==> src/rtl/note_gen_if.sv <==
`default_nettype none
// note_gen_if: control strobe, tone/volume settings and sample outputs of note_gen.
// Revision 1.0
interface note_gen_if #(
  parameter int DIV_W = 22
);
  logic                    load;
  logic [DIV_W-1:0]        div_left;
  logic [DIV_W-1:0]        div_right;
  logic [3:0]              volume;
  logic                    mute;
  logic signed [15:0]      audio_left;
  logic signed [15:0]      audio_right;
  logic                    settled;

  modport master (
    output load, div_left, div_right, volume, mute,
    input  audio_left, audio_right, settled
  );

  modport slave (
    input  load, div_left, div_right, volume, mute,
    output audio_left, audio_right, settled
  );
endinterface
`default_nettype wire

==> src/rtl/note_gen.sv <==
`default_nettype none
// note_gen: two-channel square-wave tone generator with a shared click-free amplitude ramp.
// Revision 1.0
module note_gen #(
  parameter int DIV_W       = 22,
  parameter int RAMP_CYCLES = 4096,
  parameter int RAMP_STEP   = 256
) (
  input  wire logic   clk,
  input  wire logic   rst_n,
  note_gen_if.slave   bus
);

  localparam int                 c_PRE_W    = (RAMP_CYCLES > 1) ? $clog2(RAMP_CYCLES) : 1;
  localparam logic [c_PRE_W-1:0] c_PRE_LAST = c_PRE_W'(RAMP_CYCLES - 1);
  localparam logic [14:0]        c_STEP     = 15'(RAMP_STEP);

  logic [3:0]         r_vol;
  logic [14:0]        r_amp_cur;
  logic [c_PRE_W-1:0] r_pre;

  logic [14:0]        w_amp_tgt;
  logic [14:0]        w_diff;
  logic [14:0]        w_delta;
  logic [14:0]        w_amp_nxt;
  logic               w_up;
  logic               w_pre_tc;

  // Step toward the target by at most c_STEP so the ramp can never overshoot.
  always_comb begin
    w_amp_tgt = bus.mute ? 15'd0 : {r_vol, 11'd0};
    w_up      = (w_amp_tgt > r_amp_cur);
    w_diff    = w_up ? (w_amp_tgt - r_amp_cur) : (r_amp_cur - w_amp_tgt);
    w_delta   = (w_diff > c_STEP) ? c_STEP : w_diff;
    w_amp_nxt = w_up ? (r_amp_cur + w_delta) : (r_amp_cur - w_delta);
  end

  assign w_pre_tc    = (r_pre == c_PRE_LAST);
  assign bus.settled = (r_amp_cur == w_amp_tgt);

  always_ff @(posedge clk or negedge rst_n) begin
    if (!rst_n) begin
      r_vol <= 4'd0;
    end else if (bus.load) begin
      r_vol <= bus.volume;
    end
  end

  // Free-running; deliberately untouched by load and mute.
  always_ff @(posedge clk or negedge rst_n) begin
    if (!rst_n) begin
      r_pre <= '0;
    end else if (w_pre_tc) begin
      r_pre <= '0;
    end else begin
      r_pre <= r_pre + c_PRE_W'(1);
    end
  end

  // A load coinciding with a terminal count steps toward the old target.
  always_ff @(posedge clk or negedge rst_n) begin
    if (!rst_n) begin
      r_amp_cur <= 15'd0;
    end else if (w_pre_tc) begin
      r_amp_cur <= w_amp_nxt;
    end
  end

  for (genvar g = 0; g < 2; g++) begin : g_ch
    logic [DIV_W-1:0] w_div_in;
    logic [15:0]      w_mag;
    logic [DIV_W-1:0] r_div;
    logic [DIV_W-1:0] r_cnt;
    logic             r_ph;
    logic [15:0]      r_audio;

    assign w_div_in = (g == 0) ? bus.div_left : bus.div_right;
    assign w_mag    = {1'b0, r_amp_cur};

    // Load wins over a coincident wrap so the new tone always starts in phase 0.
    always_ff @(posedge clk or negedge rst_n) begin
      if (!rst_n) begin
        r_div <= '0;
        r_cnt <= '0;
        r_ph  <= 1'b0;
      end else if (bus.load) begin
        r_div <= w_div_in;
        r_cnt <= '0;
        r_ph  <= 1'b0;
      end else if (r_div == '0) begin
        r_cnt <= '0;
        r_ph  <= 1'b0;
      end else if (r_cnt == (r_div - DIV_W'(1))) begin
        r_cnt <= '0;
        r_ph  <= ~r_ph;
      end else begin
        r_cnt <= r_cnt + DIV_W'(1);
      end
    end

    // A silent channel keeps phase 0 but must output zero, not -amp_cur.
    always_ff @(posedge clk or negedge rst_n) begin
      if (!rst_n) begin
        r_audio <= 16'd0;
      end else if (r_div == '0) begin
        r_audio <= 16'd0;
      end else if (r_ph) begin
        r_audio <= w_mag;
      end else begin
        r_audio <= 16'd0 - w_mag;
      end
    end
  end

  assign bus.audio_left  = g_ch[0].r_audio;
  assign bus.audio_right = g_ch[1].r_audio;

endmodule
`default_nettype wire

==> src/flat_wrapper.sv <==
// flat-port wrapper written by rule: the top's interface ports become plain ports
module note_gen_flat 
#(
  parameter int DIV_W       = 22,
  parameter int RAMP_CYCLES = 4096,
  parameter int RAMP_STEP   = 256
)
  (clk, rst_n, bus_load, bus_div_left, bus_div_right, bus_volume, bus_mute, bus_audio_left, bus_audio_right, bus_settled);
  note_gen_if #(.DIV_W(DIV_W)) bus_i ();
  input  wire logic clk;
  input  wire logic rst_n;
  input wire logic [$bits(bus_i.load)-1:0] bus_load;
  input wire logic [$bits(bus_i.div_left)-1:0] bus_div_left;
  input wire logic [$bits(bus_i.div_right)-1:0] bus_div_right;
  input wire logic [$bits(bus_i.volume)-1:0] bus_volume;
  input wire logic [$bits(bus_i.mute)-1:0] bus_mute;
  output wire logic [$bits(bus_i.audio_left)-1:0] bus_audio_left;
  output wire logic [$bits(bus_i.audio_right)-1:0] bus_audio_right;
  output wire logic [$bits(bus_i.settled)-1:0] bus_settled;
  assign bus_i.load = bus_load;
  assign bus_i.div_left = bus_div_left;
  assign bus_i.div_right = bus_div_right;
  assign bus_i.volume = bus_volume;
  assign bus_i.mute = bus_mute;
  assign bus_audio_left = bus_i.audio_left;
  assign bus_audio_right = bus_i.audio_right;
  assign bus_settled = bus_i.settled;
  note_gen #(.DIV_W(DIV_W), .RAMP_CYCLES(RAMP_CYCLES), .RAMP_STEP(RAMP_STEP)) u_core (.clk(clk), .rst_n(rst_n), .bus(bus_i));
endmodule
==> config.mk <==
export PLATFORM = asap7
export DESIGN_NAME = note_gen_flat
export DESIGN_NICKNAME = d
export VERILOG_FILES = /design/src/rtl/note_gen_if.sv /design/src/rtl/note_gen.sv /design/src/flat_wrapper.sv
export SDC_FILE = /design/constraint.sdc
export NUM_CORES = 1
export LEC_CHECK = 0
export BUFFER_PORTS_ARGS = -buffer_cell BUFx2_ASAP7_75t_R
export CORE_MARGIN = 1
export CORE_UTILIZATION = 45
export CORNER = TC
export DETAILED_ROUTE_END_ITERATION = 6
export GPL_TIMING_DRIVEN = 0
export PLACE_DENSITY = 0.64
export REMOVE_ABC_BUFFERS = 1
export SKIP_CTS_REPAIR_TIMING = 1
export SLEW_MARGIN = 20
export SYNTH_ARGS = -nofsm -noshare
export SYNTH_HDL_FRONTEND = slang
export SYNTH_SLANG_ARGS = --single-unit
==> constraint.sdc <==
# times in ps, capacitances in fF
create_clock -name clk -period 540 [get_ports clk]
set_clock_uncertainty 15 [all_clocks]
set_input_delay 0 -clock clk [delete_from_list [all_inputs] [get_ports clk]]
set_output_delay 0 -clock clk [all_outputs]
set_load 5 [all_outputs]
# Word level (Yosys, flattened, before mapping)
# Index checks and enable logic that the tools add are counted.
dict set report totals {
  reg_bits 153
  input_bits 52
  output_inout_bits 33
  elab_cells 54
}
dict set report op_classes {
  addsub 10
  magnitude_cmp 2
  n_eq_ne 4
  n_mux 21
  bitwise_logic 2
  n_reduce_logical 4
}
# op count
set op_table {}
lappend op_table {{two-way mux 22 bit} 6}
lappend op_table {{two-way mux 16 bit} 4}
lappend op_table {{two-way mux 15 bit} 4}
lappend op_table {{subtractor 15 bit} 3}
lappend op_table {{adder 22 x 1 -> 22 bit, second input constant} 2}
lappend op_table {{equality test 22 bit} 2}
lappend op_table {{logical NOT 22 bit} 2}
lappend op_table {{subtractor 22 x 1 -> 22 bit, second input constant} 2}
lappend op_table {{subtractor 1 x 15 -> 16 bit, first input constant} 1}
lappend op_table {{adder 15 bit} 1}
lappend op_table {{equality test 15 bit} 1}
lappend op_table {{> comparator 15 bit} 1}
lappend op_table {{> comparator 15 x 9 -> 1 bit, second input constant} 1}
lappend op_table {{adder 12 x 1 -> 12 bit, second input constant} 1}
lappend op_table {{equality test 12 bit, second input constant} 1}
lappend op_table {{two-way mux 12 bit} 1}
lappend op_table {{two-way mux 1 bit} 6}
lappend op_table {{nonzero test 3 bit} 2}
lappend op_table {{NOT 1 bit} 2}

# Depth between registers and ports, before layout
# Gate-level depths: netlist (run 1).
dict set report depth {
  word_depth 7
  depth_mapped 14
  ltp_nobuf 12
}

# Worst setup path before layout (run 1)
# Ideal clock, no wire load.
dict set report synth_path {
  path_kind {flip-flop to flip-flop}
  from {register u_core.r_amp_cur[11]}
  to {register u_core.r_amp_cur[14]}
  setup_ps 28.5
  arrival_ps 467.3
  required_ps 496.5
  setup_slack_ps 29.2
  stages_incl_launch_ff 15
  n_path_buf 3
  synth_period_minus_slack_ps 510.8
  path_cell_list {DFFASRHQNx1 BUFx2 BUFx2 NAND2x1 FAx1 NAND2x1 AO22x1 NOR2x1 INVx1 BUFx2 FAx1 AND5x1 AO21x1 AO32x1 AOI22x1}
}
dict set report synth_between {
  elab_chain_len 6
  elab_cells_between_ends 9
  classes_between {add/sub: 4; order compare: 2; mux: 3}
}
# item line_no
set synth_lines {}
lappend synth_lines {{from (decl)} note_gen.sv:19} ;# logic [14:0] r_amp_cur;
lappend synth_lines {{from (signal assigned)} note_gen.sv:65} ;# r_amp_cur <= w_amp_nxt;
lappend synth_lines {{subtractor 15 bit or > comparator 15 bit (tied branches)} {note_gen.sv:33, note_gen.sv:32}}
lappend synth_lines {{two-way mux 15 bit} note_gen.sv:33} ;# w_diff = w_up ? (w_amp_tgt - r_amp_cur) : (r_amp_cur - w_amp_tgt);
lappend synth_lines {{> comparator 15 x 9 -> 1 bit} note_gen.sv:34} ;# w_delta = (w_diff > c_STEP) ? c_STEP : w_diff;
lappend synth_lines {{two-way mux 15 bit} note_gen.sv:34}
lappend synth_lines {{subtractor 15 bit or adder 15 bit (tied branches)} note_gen.sv:35} ;# w_amp_nxt = w_up ? (r_amp_cur + w_delta) : (r_amp_cur - w_delta);
lappend synth_lines {{two-way mux 15 bit *} note_gen.sv:35}
# Every way passes the cells marked *; elsewhere a longest branch is shown, timed or not.
# A chain may end at the register's enable or synchronous reset.

# Final worst setup path (run 1)
dict set report layout_path {
  from {register u_core.g_ch[0].r_div[2]}
  to {register u_core.g_ch[0].r_cnt[10]}
}
dict set report layout_between {
  elab_chain_len 5
  elab_cells_between_ends 6
  classes_between {add/sub: 1; eq/ne: 1; mux: 3; reduce/logical: 1}
}
# item line_no
set layout_lines {}
lappend layout_lines {{from (decl)} note_gen.sv:72} ;# logic [DIV_W-1:0] r_div;
lappend layout_lines {{from (signal assigned)} note_gen.sv:87} ;# r_div <= w_div_in;
lappend layout_lines {{subtractor 22 x 1 -> 22 bit} note_gen.sv:93} ;# end else if (r_cnt == (r_div - DIV_W'(1))) begin
lappend layout_lines {{equality test 22 bit} note_gen.sv:93}
lappend layout_lines {{two-way mux 22 bit} note_gen.sv:93}
lappend layout_lines {{two-way mux 22 bit *} note_gen.sv:90} ;# end else if (r_div == '0) begin
lappend layout_lines {{two-way mux 22 bit *} note_gen.sv:86} ;# end else if (bus.load) begin
lappend layout_lines {{to (signal assigned)} note_gen.sv:97} ;# r_cnt <= r_cnt + DIV_W'(1);
lappend layout_lines {{to (decl)} note_gen.sv:73} ;# logic [DIV_W-1:0] r_cnt;
# Marks and branches as above.

==> results of run 1 <==
kinds of logic (layout without fill, tap and decap cells):
logic type | after synthesis | in the layout
simple gates | 356 | 356
compound gates | 168 | 168
flops | 153 | 153
buf+inv | 124 | 447
xor+xnor | 103 | 103
fa+ha+maj | 4 | 4
other cells | 1 | 153
how the worst max path moves through the flow:
stage                             from                        to  slack, ps  cells past startpoint
2_1_floorplan     u_core.r_amp_cur[11]      u_core.r_amp_cur[14]         18                     11
3_3_place_gp      u_core.r_amp_cur[11]      u_core.r_amp_cur[14]        -31                     11
3_5_place_dp      u_core.r_amp_cur[11]      u_core.r_amp_cur[14]        -36                     11
4_1_cts           u_core.r_amp_cur[11]      u_core.r_amp_cur[14]        -41                     11
5_1_grt        u_core.g_ch[0].r_div[2]  u_core.g_ch[0].r_cnt[10]         11                      7
6_report       u_core.g_ch[0].r_div[2]  u_core.g_ch[0].r_cnt[10]         24                      7
layer usage:
| layer | GRT usage, % | up-vias |
|---|---|---|
| M2 | 18.8 | 5613 |
| M4 | 2.36 | 51 |
| M7 | 0 | - |
| M5 | 1.67 | 0 |
| M3 | 15.5 | 450 |
| M6 | 0 | 0 |
| M1 | - | 3903 |
worst max-delay path, delay by kind of cell (launching register included):
kind          cells  cell delay (ps)
xor+xnor          1               30
simple gates      6              369
flops             1               75
layout make-up:
type	count	area, µm²
inverter	68	3.00
fill	1504	120
sequential	153	58.0
clock buffer	18	3.57
tap	126	3.67
timing repair buffer	347	26.8
multi-input combinational	631	69.1
tie	153	6.69
clock inverter	14	1.81
sequential cells by signal, summed over array words and instances, names as in the netlist:
signal / flops
u_core.bus.audio_left: 16
u_core.r_vol: 4
u_core.g_ch.r_ph: 2
u_core.g_ch.r_cnt: 44
u_core.g_ch.r_div: 44
u_core.r_pre: 12
u_core.bus.audio_right: 16
u_core.r_amp_cur: 15
report_power, final:
part / leakage [nW] / switching [mW] / internal (mW) / total [mW]
sequential: 24.8 / 0.0193 / 0.238 / 0.257
combinational: 97.5 / 0.0625 / 0.0801 / 0.143
clock: 7.05 / 0.149 / 0.152 / 0.301
placed cells by master, fill, tap and decap left out, types with 11 or more instances in the layout:
master	netlist	routed
NAND2x1_ASAP7_75t_R	38	38
OR2x2_ASAP7_75t_R	16	16
OA21x2_ASAP7_75t_R	26	26
BUFx10_ASAP7_75t_R	0	17
AND4x1_ASAP7_75t_R	50	50
XNOR2x2_ASAP7_75t_R	54	54
OAI21x1_ASAP7_75t_R	34	34
AND3x1_ASAP7_75t_R	62	62
OR4x1_ASAP7_75t_R	13	13
XOR2x2_ASAP7_75t_R	48	48
BUFx2_ASAP7_75t_R	43	336
TIEHIx1_ASAP7_75t_R	1	153
AOI21x1_ASAP7_75t_R	14	14
AND5x1_ASAP7_75t_R	14	14
DFFASRHQNx1_ASAP7_75t_R	153	153
AO21x1_ASAP7_75t_R	68	68
NOR2x1_ASAP7_75t_R	59	59
OR3x1_ASAP7_75t_R	44	44
OR5x1_ASAP7_75t_R	11	11
AND2x2_ASAP7_75t_R	36	36
INVx1_ASAP7_75t_R	68	66
metrics by stage:
stage	cell area, µm²	setup slack, ps	power (mW)
floorplan	137	17.6	0.338
global placement	147	-30.9	0.365
detailed placement	148	-35.6	0.368
CTS	154	-41.3	0.667
global route	173	10.6	0.722
finish	173	24.3	0.700
==> impl_table.tex, run 1 <==
\begin{tabular}{lr}
\hline
Metric & Value \\
\hline
\multicolumn{2}{l}{\textbf{Drt}} \\
\quad Drt initial violations & 245 \\
\quad Routed wire per std cell & 1.73 µm \\
\quad M4 wire length & 213 µm \\
\quad First-pass iteration count of the detailed router & 4 \\
\quad Wire length on M2 & 1.03 mm \\
\quad Detailed-route DRC error count & 0 \\
\quad Detail-routed via count per cell & 6.63 \\
\quad Post-route ant nets & 0 \\
\quad Routed WL & 2.61 mm \\
\quad Via count of the routed design & 10017 \\
\quad WL M3 & 1.32 mm \\
\quad Top layer used by detailed routing & M5 \\
\multicolumn{2}{l}{\textbf{Logic synthesis}} \\
\quad Simple-gate area share of the yosys netlist & 25.0\% \\
\quad Gate count after technology mapping & 909 \\
\quad Fraction of registers with async set or reset after synthesis & 100\% \\
\quad Synthesized-area fraction occupied by ao, oa, aoi and oai cells & 13.6\% \\
\quad Area share of xor/xnor cells in the synthesized design & 12.3\% \\
\quad Share of Yosys cell area claimed by the top area cell type & 43.1\% \\
\quad Combinational family with the most area after synthesis & simple AND/OR/NAND/NOR gates \\
\quad Synth cell count leaders & DFFASRHQNx1\_ASAP7\_75t\_R, AO21x1\_ASAP7\_75t\_R, INVx1\_ASAP7\_75t\_R, AND3x1\_ASAP7\_75t\_R, NOR2x1\_ASAP7\_75t\_R \\
\quad Number of synthesized register bits & 153 \\
\quad Cell with the most instances after synthesis & DFFASRHQNx1\_ASAP7\_75t\_R \\
\quad Area share of fa/ha/maj cells after synthesis & 0.499\% \\
\quad Synthesized area per cell & 0.148 µm² \\
\quad Combined area of all synthesized cells & 134 µm² \\
\quad Cell types with the largest area share after synthesis & DFFASRHQNx1\_ASAP7\_75t\_R, XNOR2x2\_ASAP7\_75t\_R, XOR2x2\_ASAP7\_75t\_R, AO21x1\_ASAP7\_75t\_R, AND3x1\_ASAP7\_75t\_R \\
\quad Part of the Yosys area used for sequential elements & 43.1\% \\
\quad Number of distinct standard cells referenced by the synthesized netlist & 39 \\
\quad Number of synthesis warnings & 1 \\
\quad Cell type contributing the most total cell area after synthesis & DFFASRHQNx1\_ASAP7\_75t\_R \\
\quad Most used DFF post-synth & DFFASRHQNx1\_ASAP7\_75t\_R \\
\multicolumn{2}{l}{\textbf{Worst hold path}} \\
\quad Worst hold path type & in -> reg \\
\quad Hold endpoint & u\_core.g\_ch[0].r\_div[5] \\
\quad Hold Crit Depth & 5 \\
\quad Hold path startpoint & bus\_div\_left[5] \\
\multicolumn{2}{l}{\textbf{Setup path}} \\
\quad Register-to-Register Setup Slack & 24 ps \\
\quad Startpoint kind of the worst setup timing path & register \\
\quad Worst reg2reg path startpoint & u\_core.g\_ch[0].r\_div[2] \\
\quad WS Path Type & reg -> reg \\
\quad Maximum fanout encountered on the critical timing path & 22 \\
\quad End of the worst register-to-register path & u\_core.g\_ch[0].r\_cnt[10] \\
\quad Critical-path cell list & AND4x1 -> AND5x1 -> AND4x1 -> AND4x1 -> XOR2x2 -> OR4x1 -> AND4x1 \\
\quad Worst path slowest cell & AND4x1\_ASAP7\_75t\_R \\
\quad Worst EP arrival & 566 ps \\
\quad Setup crit end kind & register \\
\quad Number of cells on the worst reg-to-reg path & 7 \\
\quad Crit path required time & 590 ps \\
\quad CP max stage delay & 83 ps \\
\quad Crit-path most repeated cell & AND4x1\_ASAP7\_75t\_R \\
\multicolumn{2}{l}{\textbf{Die}} \\
\quad Die extent in x & 19.3 µm \\
\quad Number of rows in the core area & 63 \\
\quad Top-level I/O count & 85 \\
\quad Chip Height & 19.3 µm \\
\quad Area enclosed by the die boundary & 372 µm² \\
\quad Initial core utilization & 45.9\% \\
\quad Standard cell core area & 293 µm² \\
\multicolumn{2}{l}{\textbf{Placement}} \\
\quad Detailed placement HPWL & 1.69 mm \\
\quad Count of input and output buffers & 84 \\
\quad Routability-driven placement congestion ratio & 0.567 \\
\quad Number of placed instances, taps included & 1219 \\
\multicolumn{2}{l}{\textbf{Timing}} \\
\quad Final worst-path cycle share & 95.5\% \\
\quad Worst max-slew margin expressed relative to the limit & 34.6\% \\
\quad Setup repair after global routing missed its margin & false \\
\quad Post-layout min period & 516 ps \\
\quad Total count of max-transition violations in the final report & 0 \\
\quad Worst hold margin & -31.3 ps \\
\quad Pin slew with the least headroom to its limit & 209 ps \\
\quad Fmax & 1.94 GHz \\
\quad Total negative slack for setup checks & 0 ps \\
\quad Final Setup Violations & 0 \\
\quad Endpoints failing hold & 13 \\
\multicolumn{2}{l}{\textbf{Cells and area}} \\
\quad Fin util & 58.9\% \\
\quad Fraction of layout instances using a drive strength above 1 & 41.4\% \\
\quad Final \#Nets & 1425 \\
\quad Antenna cells & 0 \\
\quad Post-route insts no fill & 1510 \\
\quad Area added between synthesis and finish & 28.4\% \\
\multicolumn{2}{l}{\textbf{Clock tree}} \\
\quad Clock tree from TritonCTS & done \\
\quad Clock network latency to the later pin of the worst-skew pair & 86 ps \\
\quad Level count of the clock H-tree & 4 \\
\quad Cell at the root of the clock tree & BUFx4\_ASAP7\_75t\_R \\
\quad Buffers from clock root to sink, at most & 2 \\
\quad Num Clock Sinks & 153 \\
\quad Post-CTS clock slew at the launch and capture registers of the worst setup and hold paths & 17 ps \\
\quad TritonCTS buffer count & 17 \\
\multicolumn{2}{l}{\textbf{Pwr}} \\
\quad Power per standard cell area & 4060 nW/µm² \\
\quad Maximum vdd ir drop & 2.02 mV \\
\quad Static leakage & 129 nW \\
\multicolumn{2}{l}{\textbf{GRT}} \\
\quad Total GRT Usage & 7.81\% \\
\quad First-pass GRT wire length & 3.81 mm \\
\quad Largest net degree at the start of global routing & 59 \\
\quad Aggregate global routing overflow & 0 \\
\quad Via count of the first global-routing pass & 8057 \\
\multicolumn{2}{l}{\textbf{Flow run}} \\
\quad Count of maximum capacitance violations & 0 \\
\multicolumn{2}{l}{\textbf{Run status}} \\
\quad Run status & complete, but fails checks \\
\quad Violations in the final reports & hold timing \\
\hline
\end{tabular}
Power figures use the tool's default switching activity.
==> run 2: changes to the inputs <==
Settings changed: CORE_UTILIZATION 45 to 61, GPL_TIMING_DRIVEN 0 to default, PLACE_DENSITY 0.64 to 0.82.
==> impl_table.tex, run 2 (synthesized netlist as in run 1, its figures left out) <==
\begin{tabular}{lr}
\hline
Metric & Value \\
\hline
\multicolumn{2}{l}{\textbf{Timing}} \\
\quad Final Setup Violations & 0 (unchanged) \\
\quad Setup repair after global routing missed its margin & false \\
\quad Total count of max-transition violations in the final report & 0 (unchanged) \\
\quad Fmax & 2.04 GHz (+5.3\%) \\
\quad Pin slew with the least headroom to its limit & 193 ps (-16.6 ps) \\
\quad Post-layout min period & 490 ps (-25.8 ps) \\
\quad Worst hold margin & -30.4 ps (+0.870 ps) \\
\quad Setup ws final & 50.1 ps (+25.8 ps) \\
\quad Worst max-slew margin expressed relative to the limit & 39.8\% (+5.2 points) \\
\quad Final worst-path cycle share & 90.7\% (-4.8 points) \\
\quad Endpoints failing hold & 12 (-1) \\
\quad Total negative slack for setup checks & 0 ps (unchanged) \\
\multicolumn{2}{l}{\textbf{Clock tree}} \\
\quad Level count of the clock H-tree & 4 (unchanged) \\
\quad Post-CTS clock slew at the launch and capture registers of the worst setup and hold paths & 16 ps (about the same) \\
\quad TritonCTS buffer count & 17 (unchanged) \\
\quad Num Clock Sinks & 153 (unchanged) \\
\quad Cell at the root of the clock tree & BUFx4\_ASAP7\_75t\_R \\
\quad Buffers from clock root to sink, at most & 2 (unchanged) \\
\quad Clock tree from TritonCTS & done \\
\quad Clock network latency to the later pin of the worst-skew pair & 87 ps (about the same) \\
\multicolumn{2}{l}{\textbf{Drt}} \\
\quad Post-route ant nets & 0 (unchanged) \\
\quad Detail-routed via count per cell & 6.92 (+4.3\%) \\
\quad Via count of the routed design & 10366 (+3.5\%) \\
\quad Routed wire per std cell & 1.86 µm (+7.6\%) \\
\quad First-pass iteration count of the detailed router & 4 (unchanged) \\
\quad Drt initial violations & 293 (+20\%) \\
\quad Detailed-route DRC error count & 0 (unchanged) \\
\quad M4 wire length & 325 µm (+53\%) \\
\quad WL M3 & 1.51 mm (+14\%) \\
\quad Routed WL & 2.78 mm (+6.7\%) \\
\quad Wire length on M2 & 895 µm (-13\%) \\
\multicolumn{2}{l}{\textbf{Die}} \\
\quad Top-level I/O count & 85 (unchanged) \\
\quad Chip Height & 16.8 µm (-13\%) \\
\quad Die extent in x & 16.8 µm (-13\%) \\
\quad Initial core utilization & 62.3\% (+16 points) \\
\quad Area enclosed by the die boundary & 284 µm² (-24\%) \\
\quad Standard cell core area & 216 µm² (-26\%) \\
\quad Number of rows in the core area & 54 (-14\%) \\
\multicolumn{2}{l}{\textbf{Pwr}} \\
\quad Static leakage & 130 nW (+0.26\%) \\
\quad Power per standard cell area & 4170 nW/µm² (+2.8\%) \\
\quad Overall power of the completed layout & 717 µW (+2.4\%) \\
\quad Maximum vdd ir drop & 2.26 mV (+12\%) \\
\multicolumn{2}{l}{\textbf{GRT}} \\
\quad First-pass GRT wire length & 3.83 mm (+0.55\%) \\
\quad Global-route M3 utilization & 21.0\% (+5.5 points) \\
\quad Largest net degree at the start of global routing & 91 (+54\%) \\
\quad Routing usage on M4 & 2.99\% (+0.63 points) \\
\quad Aggregate global routing overflow & 0 (unchanged) \\
\quad Via count of the first global-routing pass & 8231 (+2.2\%) \\
\quad M2 track demand over resource in global routing & 23.7\% (+4.9 points) \\
\quad Total GRT Usage & 10.2\% (+2.4 points) \\
\quad Layer with the highest usage & M2 \\
\multicolumn{2}{l}{\textbf{Flow run}} \\
\quad Count of maximum capacitance violations & 0 (unchanged) \\
\multicolumn{2}{l}{\textbf{Setup path}} \\
\quad Setup crit end kind & register \\
\quad Worst EP arrival & 538 ps (-27 ps) \\
\quad CP max stage delay & 64 ps (-19 ps) \\
\quad Worst path slowest cell & DFFASRHQNx1\_ASAP7\_75t\_R \\
\quad Startpoint kind of the worst setup timing path & register \\
\quad Crit path required time & 588 ps (-2 ps) \\
\quad WS Path Type & reg -> reg \\
\quad Critical-path cell list & NOR2x1 -> NAND2x1 -> FAx1 -> NAND2x1 -> AO22x1 -> NOR2x1 -> INVx1 -> FAx1 -> AND5x1 -> AO21x1 -> AO32x1 -> AOI22x1 \\
\quad Maximum fanout encountered on the critical timing path & 6 (-73\%) \\
\multicolumn{2}{l}{\textbf{Cells and area}} \\
\quad Fin util & 79.7\% (+21 points) \\
\quad Most frequent cells in the layout & BUFx2\_ASAP7\_75t\_R, DFFASRHQNx1\_ASAP7\_75t\_R, TIEHIx1\_ASAP7\_75t\_R, INVx1\_ASAP7\_75t\_R, AO21x1\_ASAP7\_75t\_R \\
\quad Footprint of the flip-flops and latches & 58.0 µm² (unchanged) \\
\quad Antenna cells & 0 (unchanged) \\
\quad Leading cell type in the layout, fill and taps excluded & BUFx2\_ASAP7\_75t\_R \\
\quad Fraction of layout instances using a drive strength above 1 & 41.5\% (+0.11 points) \\
\quad Area added between synthesis and finish & 27.9\% \\
\quad Fill cell instance count of the final layout & 926 (-38\%) \\
\quad Final \#Nets & 1431 (+0.42\%) \\
\quad Largest registers in the final layout & u\_core.g\_ch.r\_cnt x44, u\_core.g\_ch.r\_div x44 \\
\quad Area of the multi-input gates & 69.1 µm² (unchanged) \\
\multicolumn{2}{l}{\textbf{Placement}} \\
\quad Worst setup timing slack at the placement stage & 48.9 ps (+84.5 ps) \\
\quad Detailed placement HPWL & 1.69 mm (-0.21\%) \\
\quad Count of input and output buffers & 84 (unchanged) \\
\quad Routability-driven placement congestion ratio & 0.556 (-1.9\%) \\
\multicolumn{2}{l}{\textbf{Worst hold path}} \\
\quad Worst hold path type & in -> reg \\
\multicolumn{2}{l}{\textbf{Run status}} \\
\quad Run status & complete, but fails checks \\
\quad Violations in the final reports & hold timing \\
\hline
\end{tabular}
run 2: critical path, delay by kind of cell (launching register included):
family,cells,cell delay [ps]
AND/OR/NAND/NOR,5,156
AO/OA/AOI/OAI,4,109
adder cells (fa/ha/maj),2,90
flip-flops,1,64
buffers and inverters,1,33
run 2: worst paths after layout:
check	start	endpoint	slack, ps	depth (start not counted)
max in group asynchronous	rst_n	u_core.r_pre[11]	406	8
max	u_core.r_vol[0]	u_core.r_amp_cur[14]	50	12
min in group asynchronous	rst_n	u_core.g_ch[1].r_div[13]	3	7
min	bus_div_right[13]	u_core.g_ch[1].r_div[13]	-30	5
min reg2reg	u_core.r_pre[0]	u_core.r_pre[0]	49	0
max reg2reg	u_core.r_vol[0]	u_core.r_amp_cur[14]	50	12
run 2: metrics by stage:
step                hold WS [ps]  instance area, µm²  cells
floorplan                  -36.2                 137   1005
global placement            8.50                 148   1213
detailed placement          8.76                 148   1213
CTS                        -83.7                 153   1245
global route               -33.7                 172   1498
finish                     -30.4                 172   1498
run 2: cell type report:
type	count	area share [%]
Tap cell	108	1.83
Inverter	68	1.73
Multi-Input combinational cell	631	40.2
Tie cell	153	3.89
Clock inverter	7	0.381
Sequential cell	153	33.7
Clock buffer	25	2.70
Timing Repair Buffer	353	15.6
run 2: report_power, final:
group	switching, mW	total [mW]	internal, mW
clock network	0.133	0.314	0.181
logic	0.0675	0.148	0.0802
registers	0.0173	0.255	0.238
run 2: layer usage:
| layer | share of wire, % | up-vias |
|---|---|---|
| M1 | - | 3915 |
| M2 | 32 | 5637 |
| M3 | 54 | 755 |
| M4 | 12 | 59 |
| M5 | 1.9 | 0 |
| M6 | 0 | 0 |
| M7 | 0 | - |
